### config.mk
export PLATFORM = ihp-sg13g2
export DESIGN_NAME = method_call_arbiter_flat
export DESIGN_NICKNAME = d
export VERILOG_FILES = /design/src/rtl/method_call_arbiter_if.sv /design/src/rtl/method_call_arbiter.sv /design/src/flat_wrapper.sv
export SDC_FILE = /design/constraint.sdc
export NUM_CORES = 1
export LEC_CHECK = 0
export BUFFER_PORTS_ARGS = -buffer_cell sg13g2_buf_2
export CORE_MARGIN = 25
export CORE_UTILIZATION = 54
export CTS_CLUSTER_SIZE = 6
export DETAILED_ROUTE_END_ITERATION = 6
export PLACE_DENSITY = 0.79
export REMOVE_ABC_BUFFERS = 1
export SYNTH_ARGS = -nofsm -noshare
export SYNTH_HDL_FRONTEND = slang
export SYNTH_SLANG_ARGS = --single-unit
### constraint.sdc
create_clock -name clk -period 1.26 [get_ports clk]
set_input_delay 0.378 -clock clk [delete_from_list [all_inputs] [get_ports clk]]
set_output_delay 0.378 -clock clk [all_outputs]
set_load 0.05 [all_outputs]
### src/rtl/method_call_arbiter_if.sv
// method_call_arbiter_if: bundles the client-side call bus and the downstream
// method port (<method>_req / _busy / _return plus argument) of one shared method.
//   slave  : seen by the arbiter (takes client requests, drives m_req/m_arg)
//   master : seen by whoever drives clients and models the downstream method
// Client i owns bit i of cli_req/cli_busy/cli_done and cli_arg[i*ARG_W +: ARG_W].
interface method_call_arbiter_if #(
  parameter int N     = 4,
  parameter int ARG_W = 32,
  parameter int RET_W = 32
);
  logic [N-1:0]       cli_req;
  logic [N*ARG_W-1:0] cli_arg;
  logic [N-1:0]       cli_busy;
  logic [N-1:0]       cli_done;
  logic [RET_W-1:0]   cli_return;
  logic               cli_timeout;
  logic               m_req;
  logic [ARG_W-1:0]   m_arg;
  logic               m_busy;
  logic [RET_W-1:0]   m_return;

  modport slave (
    input  cli_req, cli_arg, m_busy, m_return,
    output cli_busy, cli_done, cli_return, cli_timeout, m_req, m_arg
  );

  modport master (
    output cli_req, cli_arg, m_busy, m_return,
    input  cli_busy, cli_done, cli_return, cli_timeout, m_req, m_arg
  );
endinterface

### src/rtl/method_call_arbiter.sv
// method_call_arbiter: shares one method port among N clients.
// Each client pulses cli_req with its argument; the request is buffered (depth 1),
// clients are granted round-robin, the downstream req/busy handshake is run, and
// the result comes back on cli_return with a one-cycle cli_done pulse.
// Ports:
//   clk, reset : single clock, synchronous active-high reset
//   bus        : method_call_arbiter_if.slave (client side cli_*, downstream m_*)
// Optional: define METHOD_ARB_TIMEOUT_EN to bound the downstream wait to TIMEOUT
// cycles; an expired call completes with cli_timeout=1 and cli_return=0.
module method_call_arbiter #(
  parameter int N       = 4,
  parameter int ARG_W   = 32,
  parameter int RET_W   = 32,
  parameter int TIMEOUT = 1000000
) (
  input logic                  clk,
  input logic                  reset,
  method_call_arbiter_if.slave bus
);
  localparam int IW = $clog2(N);

  if (N < 2 || N > 8) begin : g_bad_n
    $error("method_call_arbiter: N must be 2..8");
  end
  if (TIMEOUT < 1) begin : g_bad_tmo
    $error("method_call_arbiter: TIMEOUT must be >= 1");
  end

  typedef enum logic [2:0] {IDLE, ISSUE, WAIT_ACK, WAIT_DONE, RESP} state_e;

  state_e                  state_q, state_d;
  logic [IW-1:0]           last_q, last_d, gnt_q, gnt_d;
  logic [N-1:0]            pend_q, pend_d, busy_q, busy_d, done_q, done_d;
  logic [N-1:0][ARG_W-1:0] arg_q, arg_d;
  logic [ARG_W-1:0]        m_arg_q, m_arg_d;
  logic [RET_W-1:0]        ret_q, ret_d;
  logic                    m_req_q, m_req_d;
  logic [IW-1:0]           win, idx;
  logic                    win_vld;
  logic                    expired;

`ifdef METHOD_ARB_TIMEOUT_EN
  localparam int CW = $clog2(TIMEOUT + 1);
  logic [CW-1:0] cnt_q, cnt_d;
  logic          tmo_q, tmo_d;

  // Cleared while issuing so the first WAIT_ACK cycle sees 0.
  always_comb begin
    cnt_d = cnt_q;
    if (state_q == ISSUE)                          cnt_d = '0;
    else if (state_q inside {WAIT_ACK, WAIT_DONE}) cnt_d = cnt_q + 1'b1;
  end
  assign expired         = (state_q inside {WAIT_ACK, WAIT_DONE}) && (cnt_q == CW'(TIMEOUT));
  assign tmo_d           = expired;
  assign bus.cli_timeout = tmo_q;
`else
  assign expired         = 1'b0;
  assign bus.cli_timeout = 1'b0;
`endif

  always_comb begin
    state_d = state_q;
    last_d  = last_q;
    gnt_d   = gnt_q;
    pend_d  = pend_q;
    arg_d   = arg_q;
    m_arg_d = m_arg_q;
    ret_d   = '0;
    m_req_d = 1'b0;
    done_d  = '0;
    win     = '0;
    win_vld = 1'b0;
    idx     = '0;

    // Round-robin scan starting just after the last grant.
    for (int k = 1; k <= N; k++) begin
      idx = IW'((int'(last_q) + k) % N);
      if (!win_vld && pend_q[idx]) begin
        win_vld = 1'b1;
        win     = idx;
      end
    end

    // Depth-1 buffer per client; busy clients' pulses are dropped.
    for (int i = 0; i < N; i++) begin
      if (bus.cli_req[i] && !busy_q[i]) begin
        pend_d[i] = 1'b1;
        arg_d[i]  = bus.cli_arg[i*ARG_W +: ARG_W];
      end
    end

    case (state_q)
      IDLE: if (win_vld) begin
        state_d     = ISSUE;
        m_req_d     = 1'b1;
        m_arg_d     = arg_q[win];
        pend_d[win] = 1'b0;
        last_d      = win;
        gnt_d       = win;
      end
      ISSUE:     state_d = WAIT_ACK;
      WAIT_ACK:  if (expired) state_d = RESP;
                 else if (bus.m_busy) state_d = WAIT_DONE;
      WAIT_DONE: if (expired) state_d = RESP;
                 else if (!bus.m_busy) begin
                   state_d = RESP;
                   ret_d   = bus.m_return;
                 end
      RESP:      state_d = IDLE;
      default:   state_d = IDLE;
    endcase

    if (state_d == RESP) done_d[gnt_q] = 1'b1;

    // Granted client stays busy until its RESP cycle, where it may re-request.
    busy_d = pend_d;
    if (state_d inside {ISSUE, WAIT_ACK, WAIT_DONE}) busy_d[gnt_d] = 1'b1;
  end

  always_ff @(posedge clk) begin
    if (reset) begin
      state_q <= IDLE;
      last_q  <= IW'(N - 1);
      gnt_q   <= '0;
      pend_q  <= '0;
      arg_q   <= '0;
      m_arg_q <= '0;
      ret_q   <= '0;
      m_req_q <= 1'b0;
      busy_q  <= '0;
      done_q  <= '0;
`ifdef METHOD_ARB_TIMEOUT_EN
      cnt_q   <= '0;
      tmo_q   <= 1'b0;
`endif
    end else begin
      state_q <= state_d;
      last_q  <= last_d;
      gnt_q   <= gnt_d;
      pend_q  <= pend_d;
      arg_q   <= arg_d;
      m_arg_q <= m_arg_d;
      ret_q   <= ret_d;
      m_req_q <= m_req_d;
      busy_q  <= busy_d;
      done_q  <= done_d;
`ifdef METHOD_ARB_TIMEOUT_EN
      cnt_q   <= cnt_d;
      tmo_q   <= tmo_d;
`endif
    end
  end

  assign bus.m_req      = m_req_q;
  assign bus.m_arg      = m_arg_q;
  assign bus.cli_busy   = busy_q;
  assign bus.cli_done   = done_q;
  assign bus.cli_return = ret_q;
endmodule
### src/flat_wrapper.sv
// flat-port wrapper written by rule: the top's interface ports become plain ports
module method_call_arbiter_flat 
#(
  parameter int N       = 4,
  parameter int ARG_W   = 32,
  parameter int RET_W   = 32,
  parameter int TIMEOUT = 1000000
)
  (clk, reset, bus_cli_req, bus_cli_arg, bus_m_busy, bus_m_return, bus_cli_busy, bus_cli_done, bus_cli_return, bus_cli_timeout, bus_m_req, bus_m_arg);
  method_call_arbiter_if #(.N(N), .ARG_W(ARG_W), .RET_W(RET_W)) bus_i ();
  input logic clk;
  input logic reset;
  input wire logic [$bits(bus_i.cli_req)-1:0] bus_cli_req;
  input wire logic [$bits(bus_i.cli_arg)-1:0] bus_cli_arg;
  input wire logic [$bits(bus_i.m_busy)-1:0] bus_m_busy;
  input wire logic [$bits(bus_i.m_return)-1:0] bus_m_return;
  output wire logic [$bits(bus_i.cli_busy)-1:0] bus_cli_busy;
  output wire logic [$bits(bus_i.cli_done)-1:0] bus_cli_done;
  output wire logic [$bits(bus_i.cli_return)-1:0] bus_cli_return;
  output wire logic [$bits(bus_i.cli_timeout)-1:0] bus_cli_timeout;
  output wire logic [$bits(bus_i.m_req)-1:0] bus_m_req;
  output wire logic [$bits(bus_i.m_arg)-1:0] bus_m_arg;
  assign bus_i.cli_req = bus_cli_req;
  assign bus_i.cli_arg = bus_cli_arg;
  assign bus_i.m_busy = bus_m_busy;
  assign bus_i.m_return = bus_m_return;
  assign bus_cli_busy = bus_i.cli_busy;
  assign bus_cli_done = bus_i.cli_done;
  assign bus_cli_return = bus_i.cli_return;
  assign bus_cli_timeout = bus_i.cli_timeout;
  assign bus_m_req = bus_i.m_req;
  assign bus_m_arg = bus_i.m_arg;
  method_call_arbiter #(.N(N), .ARG_W(ARG_W), .RET_W(RET_W), .TIMEOUT(TIMEOUT)) u_core (.clk(clk), .reset(reset), .bus(bus_i));
endmodule
# Yosys cells after proc, flatten, opt, wreduce, memory -nomap -nowiden
# Index checks and enable logic that the tools add are counted.
dict set report totals {
  register_bits 212
  output_inout_bits 74
}
dict set report classes {
  add_sub_neg 4
  order_cmp 10
  eq_ne 7
  muxes 38
  n_bitwise 6
  n_reduce_logical 23
}
# cell count
set op_table {}
lappend op_table {{$bmux W32 S2} 1}
lappend op_table {{$mux W32} 1}
lappend op_table {{$lt A2 B3 Y1 const B} 7}
lappend op_table {{$mux W1} 16}
lappend op_table {{$eq A3 B2 Y1 const B} 4}
lappend op_table {{$mux W2} 6}
lappend op_table {{$mux W4} 3}
lappend op_table {{$pmux W3 S4} 1}
lappend op_table {{$logic_and A1 B1 Y1} 10}
lappend op_table {{$mux W3} 3}
lappend op_table {{$bmux W1 S2} 4}
lappend op_table {{$logic_not A1 Y1} 7}
lappend op_table {{$demux W1 S2} 3}
lappend op_table {{$eq A3 B1 Y1 const B} 2}
lappend op_table {{$ge A2 B1 Y1 const B} 3}
lappend op_table {{$add A2 B1 Y2 const B} 2}
lappend op_table {{$add A2 B2 Y2 const B} 2}
lappend op_table {{$and A4 B4 Y4} 1}
lappend op_table {{$not A4 Y4} 1}
lappend op_table {{$or A4 B4 Y4} 1}
lappend op_table {{$reduce_or A2 Y1} 2}
lappend op_table {{$eq A3 B3 Y1 const B} 1}
lappend op_table {{$logic_not A3 Y1} 1}
lappend op_table {{$not A1 Y1} 3}
lappend op_table {{other kinds (3)} 3}

# Depth between registers and ports, before layout
# Gate-level depths: netlist of run 1.
dict set report logic_depth {
  word_depth 23
  depth_mapped 8
}

# Least setup slack after synthesis of run 1
# No wires, ideal clock.
dict set report synth_timing {
  kind {register -> register}
  from {reg u_core.pend_q[1]}
  to {reg u_core.m_arg_q[10], in the netlist u_core.bus.m_arg[10]}
  setup_time_ns 0.124
  t_arrival_ns 1.039
  required_ns 1.136
  slack_ns 0.097
  stages_incl_launch_ff 9
  path_buffers 3
  synth_period_minus_slack_ns 1.163
  cell_sequence {dfrbpq_1 > buf_8 > nor2b_2 > o21ai_1 > and3_1 > buf_4 > buf_4 > mux2_1 > a21oi_1}
}
dict set report synth_between {
  elab_chain_cells 14
  elab_cells_between_ends 25
}
# element line
set synth_rtl {}
lappend synth_rtl {{start, declared} method_call_arbiter.sv:33} ;# logic [N-1:0] pend_q, pend_d, busy_q, busy_d, done_q, done_d;
lappend synth_rtl {{start signal, assigned} method_call_arbiter.sv:140} ;# pend_q <= pend_d;
lappend synth_rtl {{$bmux W1 S2} method_call_arbiter.sv:78} ;# if (!win_vld && pend_q[idx]) begin
lappend synth_rtl {{$mux W1 (not written as such)} method_call_arbiter.sv:78}
lappend synth_rtl {{$mux W1} method_call_arbiter.sv:78}
lappend synth_rtl {{$logic_not A1 Y1} method_call_arbiter.sv:78}
lappend synth_rtl {{$logic_and A1 B1 Y1} method_call_arbiter.sv:78}
lappend synth_rtl {{$mux W1} method_call_arbiter.sv:78}
lappend synth_rtl {{$logic_not A1 Y1} method_call_arbiter.sv:78}
lappend synth_rtl {{$logic_and A1 B1 Y1} method_call_arbiter.sv:78}
lappend synth_rtl {{$mux W1} method_call_arbiter.sv:78}
lappend synth_rtl {{$logic_not A1 Y1} method_call_arbiter.sv:78}
lappend synth_rtl {{$logic_and A1 B1 Y1} method_call_arbiter.sv:78}
lappend synth_rtl {{$mux W2} method_call_arbiter.sv:78}
lappend synth_rtl {{$bmux W32 S2} method_call_arbiter.sv:96} ;# m_arg_d = arg_q[win];
lappend synth_rtl {{$mux W32 (not written as such)} method_call_arbiter.sv:96}
lappend synth_rtl {{end signal, assigned} method_call_arbiter.sv:142} ;# m_arg_q <= m_arg_d;
lappend synth_rtl {{end, declared} method_call_arbiter.sv:35} ;# logic [ARG_W-1:0] m_arg_q, m_arg_d;
# Parallel ways exist; a longest one is shown, timed or not. The select of a mux whose other input is x is not followed.
# A chain may end at the register's enable or synchronous reset.

# Worst setup path after layout of run 1
dict set report layout_timing {
  from {reg u_core.last_q[0]}
  to {reg u_core.m_arg_q[7], in the netlist u_core.bus.m_arg[7]}
}
dict set report layout_between {
  elab_chain_cells 15
  elab_cells_between_ends 29
}
# element line
set layout_rtl {}
lappend layout_rtl {{start, declared} method_call_arbiter.sv:32} ;# logic [IW-1:0] last_q, last_d, gnt_q, gnt_d;
lappend layout_rtl {{start signal, assigned} method_call_arbiter.sv:123} ;# last_q <= IW'(N - 1);
lappend layout_rtl {{start signal, assigned} method_call_arbiter.sv:138} ;# last_q <= last_d;
lappend layout_rtl {{$add A2 B1 Y2} method_call_arbiter.sv:77} ;# idx = IW'((int'(last_q) + k) % N);
lappend layout_rtl {{$bmux W1 S2} method_call_arbiter.sv:78}
lappend layout_rtl {{$mux W1 (not written as such)} method_call_arbiter.sv:78}
lappend layout_rtl {{$mux W1} method_call_arbiter.sv:78}
lappend layout_rtl {{$logic_not A1 Y1} method_call_arbiter.sv:78}
lappend layout_rtl {{$logic_and A1 B1 Y1} method_call_arbiter.sv:78}
lappend layout_rtl {{$mux W1} method_call_arbiter.sv:78}
lappend layout_rtl {{$logic_not A1 Y1} method_call_arbiter.sv:78}
lappend layout_rtl {{$logic_and A1 B1 Y1} method_call_arbiter.sv:78}
lappend layout_rtl {{$mux W1} method_call_arbiter.sv:78}
lappend layout_rtl {{$logic_not A1 Y1} method_call_arbiter.sv:78}
lappend layout_rtl {{$logic_and A1 B1 Y1} method_call_arbiter.sv:78}
lappend layout_rtl {{$mux W2} method_call_arbiter.sv:78}
lappend layout_rtl {{$bmux W32 S2} method_call_arbiter.sv:96}
lappend layout_rtl {{$mux W32 (not written as such)} method_call_arbiter.sv:96}
# Parallel ways exist; a longest one is shown, timed or not. The select of a mux whose other input is x is not followed.

==> impl_metrics.json, run 1 <==
{
  "ys_seq_area_share_pct": 59.02,
  "area.growth.synth_to_final_pct": 38.78,
  "startpoint_type": "flop",
  "holdPathEnd": "u_core.bus.cli_return[28]",
  "clkSinkCount": 212,
  "synthCells": 1005,
  "clkLatencyLatePin_ps": 310,
  "boundaryPins": 241,
  "fin_ws_ps": 8.813,
  "route.layer.metal2.wl_mm": 22.48,
  "reg2reg_depth": 7,
  "vias_per_cell": 5.563,
  "dieArea_sq_um": 53140,
  "synth-seq-cells": 212,
  "routed-via-count": 8800,
  "gr-total-overflow": 0,
  "critPathKind": "reg2reg",
  "min_from": "bus_m_return[28]",
  "critPathRequiredTime_ps": 1430,
  "dr_wl_metal4_mm": 1.851,
  "num_rows": 47,
  "final_common_cell": "buf_2",
  "dp_hpwl_mm": 35.04,
  "cts_buffers": 45,
  "grt_pass1_wl_mm": 65.84,
  "layout_common_cells": "273 x buf_2, 262 x nand2_1, 212 x tiehi",
  "r2r_slack_ps": 9,
  "finalHoldViolCount": 0,
  "period_needed_ps": 1251,
  "cp-end-kind": "flop",
  "avgSynthCellArea_sq_um": 17.51,
  "root_buffer": "buf_8",
  "clk_pin_slew_ps": 20,
  "grt_start_max_net_pins": 9,
  "ant_nets": 0,
  "worstReg2RegStart": "u_core.last_q[0]",
  "metal3WireLength_mm": 20.13,
  "fin_tns_setup_ps": 0,
  "drt_iter0_markers": 593,
  "worstMarginPinSlew_ps": 234.4,
  "firstDrtPassIters": 5,
  "preCtsSetupSlack_ps": -68.94,
  "fin_skew_ps": 8.084,
  "globalplace.congestion": 0.5772,
  "die_h_microns": 230.5,
  "holdBufCountCts": 0,
  "nets": 1746,
  "taps": 0,
  "wirelength_mm": 44.48,
  "antenna_found_initial": 0,
  "max-cap-violations": 0,
  "seq_area_sq_um": 10390,
  "reg2reg_to": "u_core.bus.m_arg[7]",
  "netlist-cell-type-count": 28,
  "cellPowerDensity_nw_per_um2": 1044,
  "hp-class": "in2reg",
  "syn_area_sq_um": 17600,
  "cp_max_fo": 8,
  "yosysWarnings": 1,
  "core_area_sq_um": 31980,
  "grt.total_usage_pct": 10.72,
  "whs_ps": 223.4,
  "cp.arrival_ps": 1420,
  "cts_htree_levels": 3,
  "finalSetupViolCount": 0,
  "irDropWorstVdd_mv": 31.66,
  "max_clock_freq_mhz": 799.2,
  "io_buffer_count": 239,
  "holdPathStages": 2,
  "routedWlPerCell_microns": 28.11,
  "p_leak_nw": 663.0,
  "cts_buffer_depth": 3,
  "cts_tree": "built",
  "drv_fanout": 0,
  "die_w_microns": 230.5,
  "period_share_pct": 99.30,
  "grt_pass1_vias": 8902,
  "drc": 0,
  "initial_core_util_pct": 55.02,
  "drv_slew": 0,
  "multiInputGateArea_sq_um": 6365,
  "relSlewSlack_pct": 90.65,
  "status": "completed",
  "n_fill_cell": 1331,
  "drive_above_1_share_pct": 23.96,
  "rsz0062_at_grt": "yes",
  "diodes": 0
}
## Yosys cell counts, drive strengths merged
master	number	area [sq um]
nand3b	3	38.10
or2	1	9.072
nand3	33	299.4
tielo	1	7.258
a21o	5	63.50
nand2b	8	72.58
nor3	5	59.88
a21oi	167	1520
nor2b	10	94.35
nand2	262	1901
o21ai	73	662.3
nor4	1	21.77
nor2	9	65.32
buf	94	800.2
a221oi	39	566.1
inv	9	48.99
mux2	33	598.8
and2	33	299.4
tiehi	1	7.258
and3	5	63.50
dfrbpq	212	10390
a22oi	1	10.85
## kinds of logic (layout without fill, tap and decap cells)
family,count (synthesis),in the layout,share of synthesized area (%)
AOI/OAI and AO/OA,285,285,16.04
and+or+nand+nor,370,370,16.62
muxes,33,33,3.403
other,2,213,0.08249
buffers and inverters,103,469,4.826
DFF,212,212,59.02
## worst max-delay path: stages, from the launching register on
cell      delay (ps)
dfrbpq_2         210
buf_8             90
nand2b_1          90
a221oi_1         190
nor2_2           140
buf_8            120
a221oi_1         180
a21oi_2          100
## sequential cells by signal (all words and copies together), names as in the netlist
| signal | flops |
|---|---|
| u_core.bus.cli_done | 4 |
| u_core.bus.cli_busy | 4 |
| u_core.bus.m_arg | 32 |
| u_core.state_q | 3 |
| u_core.bus.cli_return | 32 |
| u_core.arg_q | 128 |
| u_core.bus.m_req | 1 |
| u_core.gnt_q | 2 |
| u_core.pend_q | 4 |
| u_core.last_q | 2 |
## final cells by class
cell class              instances  area share (%)
repair buffers                410           16.49
flip-flops and latches        212           42.57
clock inverters                 1         0.04458
inverters                       9          0.2080
clock buffers                  49           8.299
multi-input cells             688           26.06
tie cells                     213           6.330
## where the power goes
group / internal [mW] / switching (mW)
registers: 10.7 / 0.518
clock network: 5.12 / 2.25
logic: 2.79 / 4.07
total: 18.6 / 6.84
## timing repair
item                       CTS  global route
pin swaps                    2            18
setup endpoints to repair   17            36
gates resized for setup      7            19
setup buffers                1            18
## worst max path at each step
stage | from | to | cells after the start
2_1_floorplan | bus_m_busy | u_core.bus.cli_done[2] | 3
3_3_place_gp | reset | u_core.arg_q[93] | 5
3_5_place_dp | u_core.pend_q[1] | u_core.bus.m_arg[7] | 7
4_1_cts | u_core.pend_q[3] | u_core.bus.m_arg[8] | 7
5_1_grt | u_core.pend_q[3] | u_core.bus.m_arg[19] | 7
6_report | u_core.last_q[0] | u_core.bus.m_arg[7] | 7
## stage by stage
stage,std cells,utilization (%),cell area [sq um],power (mW)
global route,1582,76.36,24420,26.34
finish,1582,76.36,24420,25.48
detailed placement,1514,69.24,22140,17.78
floorplan,1122,-,18330,14.70
CTS,1565,75.68,24200,25.20
global placement,1514,69.24,22140,17.61
## routing by layer
| layer | vias to the layer above | share of wire, % | global-route usage, % |
|---|---|---|---|
| Metal1 | 4549 | - | - |
| Metal2 | 3961 | 51 | 26.27 |
| Metal3 | 284 | 45 | 17.25 |
| Metal4 | 6 | 4.2 | 0.2978 |
| Metal5 | - | 0.034 | 0 |
(Power assumes the default switching activity.)
==> run 2: changes to the inputs <==
- SETUP_SLACK_MARGIN: default -> 0.2
- clock period: 1.26 -> 1.3 ns (I/O delays scaled with it)
==> impl_metrics.json, run 2 (same netlist as run 1, synthesis figures left out) <==
{
  "worstMarginPinSlew_ps": 233.2,
  "finalSetupViolCount": 0,
  "cp.arrival_ps": 1420,
  "holdPathStages": 2,
  "final_util_pct": 78.14,
  "cp_max_fo": 8,
  "core_area_sq_um": 31980,
  "largest_reg_flops": 128,
  "top_register": "u_core.arg_q",
  "holdBufCountCts": 0,
  "rsz0062_at_grt": "yes",
  "routed-via-count": 9012,
  "clkSinkCount": 212,
  "relSlewSlack_pct": 90.70,
  "r2r_slack_ps": 50,
  "area.growth.synth_to_final_pct": 42.01,
  "period_needed_ps": 1255,
  "drc": 0,
  "cts_tree": "built",
  "layout_common_cells": "278 x buf_2, 260 x nand2_1, 212 x tiehi",
  "dp_cells": 1505,
  "status": "completed",
  "max-cap-violations": 0,
  "p_leak_nw": 636.9,
  "period_share_pct": 96.52,
  "finalHoldViolCount": 0,
  "antenna_found_initial": 0,
  "root_buffer": "buf_8",
  "fin_skew_ps": 7.540,
  "grt.total_usage_pct": 11.04,
  "io_buffer_count": 239,
  "ant_nets": 0,
  "grt_pass1_vias": 9303,
  "gr-total-overflow": 0,
  "dp_hpwl_mm": 34.62,
  "drt_iter0_markers": 588,
  "worstReg2RegStart": "u_core.pend_q[3]",
  "holdPathEnd": "u_core.bus.cli_return[29]",
  "critPathRequiredTime_ps": 1470,
  "clkLatencyLatePin_ps": 300,
  "dieArea_sq_um": 53140,
  "critPathKind": "reg2reg",
  "vias_per_cell": 5.622,
  "num_rows": 47,
  "cts_buffer_depth": 3,
  "initial_core_util_pct": 55.02,
  "startpoint_type": "flop",
  "clk_pin_slew_ps": 20,
  "instances_no_fill": 1603,
  "nets": 1767,
  "cellPowerDensity_nw_per_um2": 1026,
  "grt_pass1_wl_mm": 67.85,
  "cts_buffers": 45,
  "routedWlPerCell_microns": 28.61,
  "irDropWorstVdd_mv": 28.70,
  "die_w_microns": 230.5,
  "grt_start_max_net_pins": 9,
  "cp-end-kind": "flop",
  "globalplace.congestion": 0.5830,
  "boundaryPins": 241,
  "final_common_cell": "buf_2",
  "min_from": "bus_m_return[29]",
  "max_clock_freq_mhz": 797.0,
  "drv_slew": 0,
  "wirelength_mm": 45.86,
  "cts_htree_levels": 3,
  "hp-class": "in2reg",
  "die_h_microns": 230.5,
  "firstDrtPassIters": 5,
  "diodes": 0,
  "drv_fanout": 0,
  "reg2reg_to": "u_core.bus.m_arg[18]",
  "taps": 0,
  "drive_above_1_share_pct": 25.89,
  "n_fill_cell": 1300,
  "reg2reg_depth": 8
}
[run 2: cell types whose count changed in the layout (fill, tap and decap cells not counted), sizes merged]
cell and change:
buf +21
[run 2: timing repair]
action	in CTS	in global routing
gates resized for setup	61	33
endpoints found under the setup margin	42	80
pin swaps	31	13
setup buffers	38	10
gates cloned	0	0
[run 2: how the worst max path moves through the flow]
stage | startpoint | slack (ps) | end
after floorplan | bus_m_busy | -480 | u_core.bus.cli_done[2]
after global placement | bus_m_busy | 30 | u_core.bus.cli_return[1]
after detailed placement | u_core.pend_q[3] | -60 | u_core.bus.m_arg[8]
after CTS | u_core.pend_q[3] | 140 | u_core.bus.cli_busy[3]
after global routing | u_core.pend_q[3] | -30 | u_core.bus.m_arg[22]
final | u_core.pend_q[3] | 50 | u_core.bus.m_arg[18]
[run 2: routing by layer]
metal / global-route usage (%) / up-vias / wire [microns]
Metal1: - / 4588 / -
Metal3: 17.63 / 293 / 20220
Metal4: 0.3622 / 4 / 2057
Metal2: 27.15 / 4127 / 23570
Metal5: 0 / - / 10
[run 2: layout make-up]
class	count	area, sq um	area share [%]
Inverter	9	48.99	0.1961
Multi-Input combinational cell	688	6392	25.58
Clock inverter	1	10.89	0.04357
Timing Repair Buffer	431	4561	18.25
Tie cell	213	1546	6.186
Sequential cell	212	10400	41.63
Clock buffer	49	2027	8.111
[run 2: critical path: stages, from the launching register on]
cell      delay, ps
dfrbpq_2        230
nand2b_1         90
buf_2           100
a22oi_1         100
o21ai_1         100
buf_2           140
buf_8           100
a221oi_1        170
a21oi_1         100
[run 2: stage by stage]
step	hold WS (ps)	power (mW)	area (sq um)	TNS, ps	worst slack (ps)
after floorplan	261.9	14.25	18330	-35700	-475.6
after global placement	285.1	16.95	22030	0	29.38
after detailed placement	289.4	17.13	22030	-398.8	-60.87
after CTS	222.7	25.25	24770	0	137.9
after global routing	205.7	26.51	24990	-77.13	-34.92
final	241.4	25.65	24990	0	45.24
[run 2: power breakdown]
| group | internal, mW | total [mW] | switching, mW |
|---|---|---|---|
| logic | 3.43 | 7.59 | 4.16 |
| registers | 10.4 | 10.9 | 0.517 |
| clock network | 4.96 | 7.13 | 2.17 |
| total | 18.8 | 25.6 | 6.85 |
==> run 3: changes to the inputs <==
- CORE_UTILIZATION: 54 -> 55
- CTS_BUF_LIST: default -> sg13g2_buf_4 sg13g2_buf_8
- PLACE_DENSITY: 0.79 -> 0.83
==> impl_metrics.json, run 3 (same netlist as run 1, synthesis figures left out) <==
{
  "initial_core_util_pct": 56.83,
  "routedWlPerCell_microns": 28.33,
  "largest_reg_flops": 128,
  "drv_slew": 0,
  "crit_path_top_delay_cell": "dfrbpq_2",
  "top_register": "u_core.arg_q",
  "cp-end-kind": "flop",
  "die_w_microns": 228.9,
  "period_share_pct": 97.53,
  "grt_start_max_net_pins": 9,
  "critPathMaxStageDelay_ps": 230,
  "drv_fanout": 0,
  "max-cap-violations": 0,
  "clkSinkCount": 212,
  "cellPowerDensity_nw_per_um2": 960.3,
  "nets": 1752,
  "crit_top_cell": "a221oi_1",
  "metal3WireLength_mm": 20.70,
  "cts_tree": "built",
  "finalHoldViolCount": 0,
  "drive_above_1_share_pct": 26.01,
  "holdPathStages": 2,
  "status": "completed",
  "crit_buf_inv": 2,
  "route.layer.metal2.wl_mm": 22.63,
  "diodes": 0,
  "drc": 0,
  "clk_pin_slew_ps": 30,
  "crit_family": "compound AO/OA/AOI/OAI gates",
  "reg2reg_depth": 7,
  "wirelength_mm": 44.99,
  "gr-total-overflow": 0,
  "io_buffer_count": 239,
  "fin_skew_ps": 5.723,
  "ant_nets": 0,
  "die_h_microns": 228.9,
  "grt_pass1_wl_mm": 65.10,
  "irDropWorstVdd_mv": 18.75,
  "finalSetupViolCount": 0,
  "cp_max_fo": 7,
  "clkLatencyLatePin_ps": 280,
  "vias_per_cell": 5.615,
  "taps": 0,
  "routed-via-count": 8917,
  "path_depth": 7,
  "dp_cells": 1506,
  "hp-class": "in2reg",
  "critPathRequiredTime_ps": 1450,
  "max_clock_freq_mhz": 788.7,
  "cp.arrival_ps": 1410,
  "instances_no_fill": 1588,
  "holdBufCountCts": 0,
  "grt_pass1_vias": 9019,
  "root_buffer": "buf_8",
  "worstMarginPinSlew_ps": 242.6,
  "fin_tns_setup_ps": 0,
  "top_layer_used": "Metal5",
  "critPathKind": "reg2reg",
  "rsz0062_at_grt": "yes",
  "grt.total_usage_pct": 10.94,
  "crit_path_cell_trace": "nand2b_1 > a221oi_1 > nor2_2 > buf_8 > buf_1 > a221oi_1 > a21oi_2",
  "cts_htree_levels": 3,
  "drt_iter0_markers": 503,
  "relSlewSlack_pct": 90.32,
  "final_common_cell": "buf_2",
  "dr_wl_metal4_mm": 1.634,
  "dp_hpwl_mm": 35.12,
  "antenna_found_initial": 0,
  "firstDrtPassIters": 5,
  "core_area_sq_um": 30960,
  "period_needed_ps": 1268,
  "globalplace.congestion": 0.6001,
  "p_leak_nw": 609.9,
  "cts_buffers": 45,
  "num_rows": 46,
  "dieArea_sq_um": 52380,
  "startpoint_type": "flop",
  "cts_buffer_depth": 3,
  "area.growth.synth_to_final_pct": 36.77,
  "boundaryPins": 241,
  "layout_common_cells": "267 x buf_2, 259 x nand2_1, 212 x tiehi"
}
-- run 3: path summary, 6_finish.rpt --
check	startpoint	endpoint	slack, ps
worst min register to register	u_core.gnt_q[0]	u_core.bus.cli_done[0]	300
worst min-delay path	bus_m_return[26]	u_core.bus.cli_return[26]	260
worst max register to register	u_core.pend_q[1]	u_core.bus.m_arg[15]	30
worst max-delay path	u_core.pend_q[1]	u_core.bus.m_arg[15]	30
-- run 3: layout make-up --
type	instances	area, sq um
inverters	9	52.62
repair buffers	416	4445
fillers	1266	6898
clock inverters	1	10.89
multi-input cells	688	6459
clock buffers	49	1156
flip-flops and latches	212	10400
tie cells	213	1546
-- run 3: where the power goes --
group,internal [mW],switching (mW)
logic,3.45,4.25
clock network,2.77,1.75
registers,10.4,0.500
total,16.6,6.50
-- run 3: repair_timing --
item / in CTS / in global routing
pin swaps: 21 / 30
gates resized for setup: 35 / 54
cloned: 0 / 0
setup buffers: 19 / 13
endpoints found under the setup margin: 39 / 43
-- run 3: layer usage --
metal   GRT usage [%]  up-vias
Metal1              -     4568
Metal2          26.37     4109
Metal3          17.91      238
Metal4         0.3794        2
Metal5              0        -
-- run 3: stage by stage --
stage	worst slack (ps)	area (sq um)	utilization [%]	total power, mW	hold slack (ps)
4_1_cts	99.69	23570	76.12	22.31	241.1
5_1_grt	-12.98	24070	77.72	23.92	235.4
2_1_floorplan	-475.6	18330	-	14.25	261.9
3_3_place_gp	-31.59	22100	71.37	17.22	285.3
3_5_place_dp	-54.97	22100	71.37	17.40	288.2
6_report	32.15	24070	77.72	23.11	263.4
-- run 3: worst reg2reg max path: cells and delay by family (launching register included) --
| kind | cells | stage delay [ps] |
|---|---|---|
| AO/OA/AOI/OAI | 3 | 510 |
| buffers and inverters | 2 | 190 |
| flip-flops | 1 | 230 |
| AND/OR/NAND/NOR | 2 | 220 |
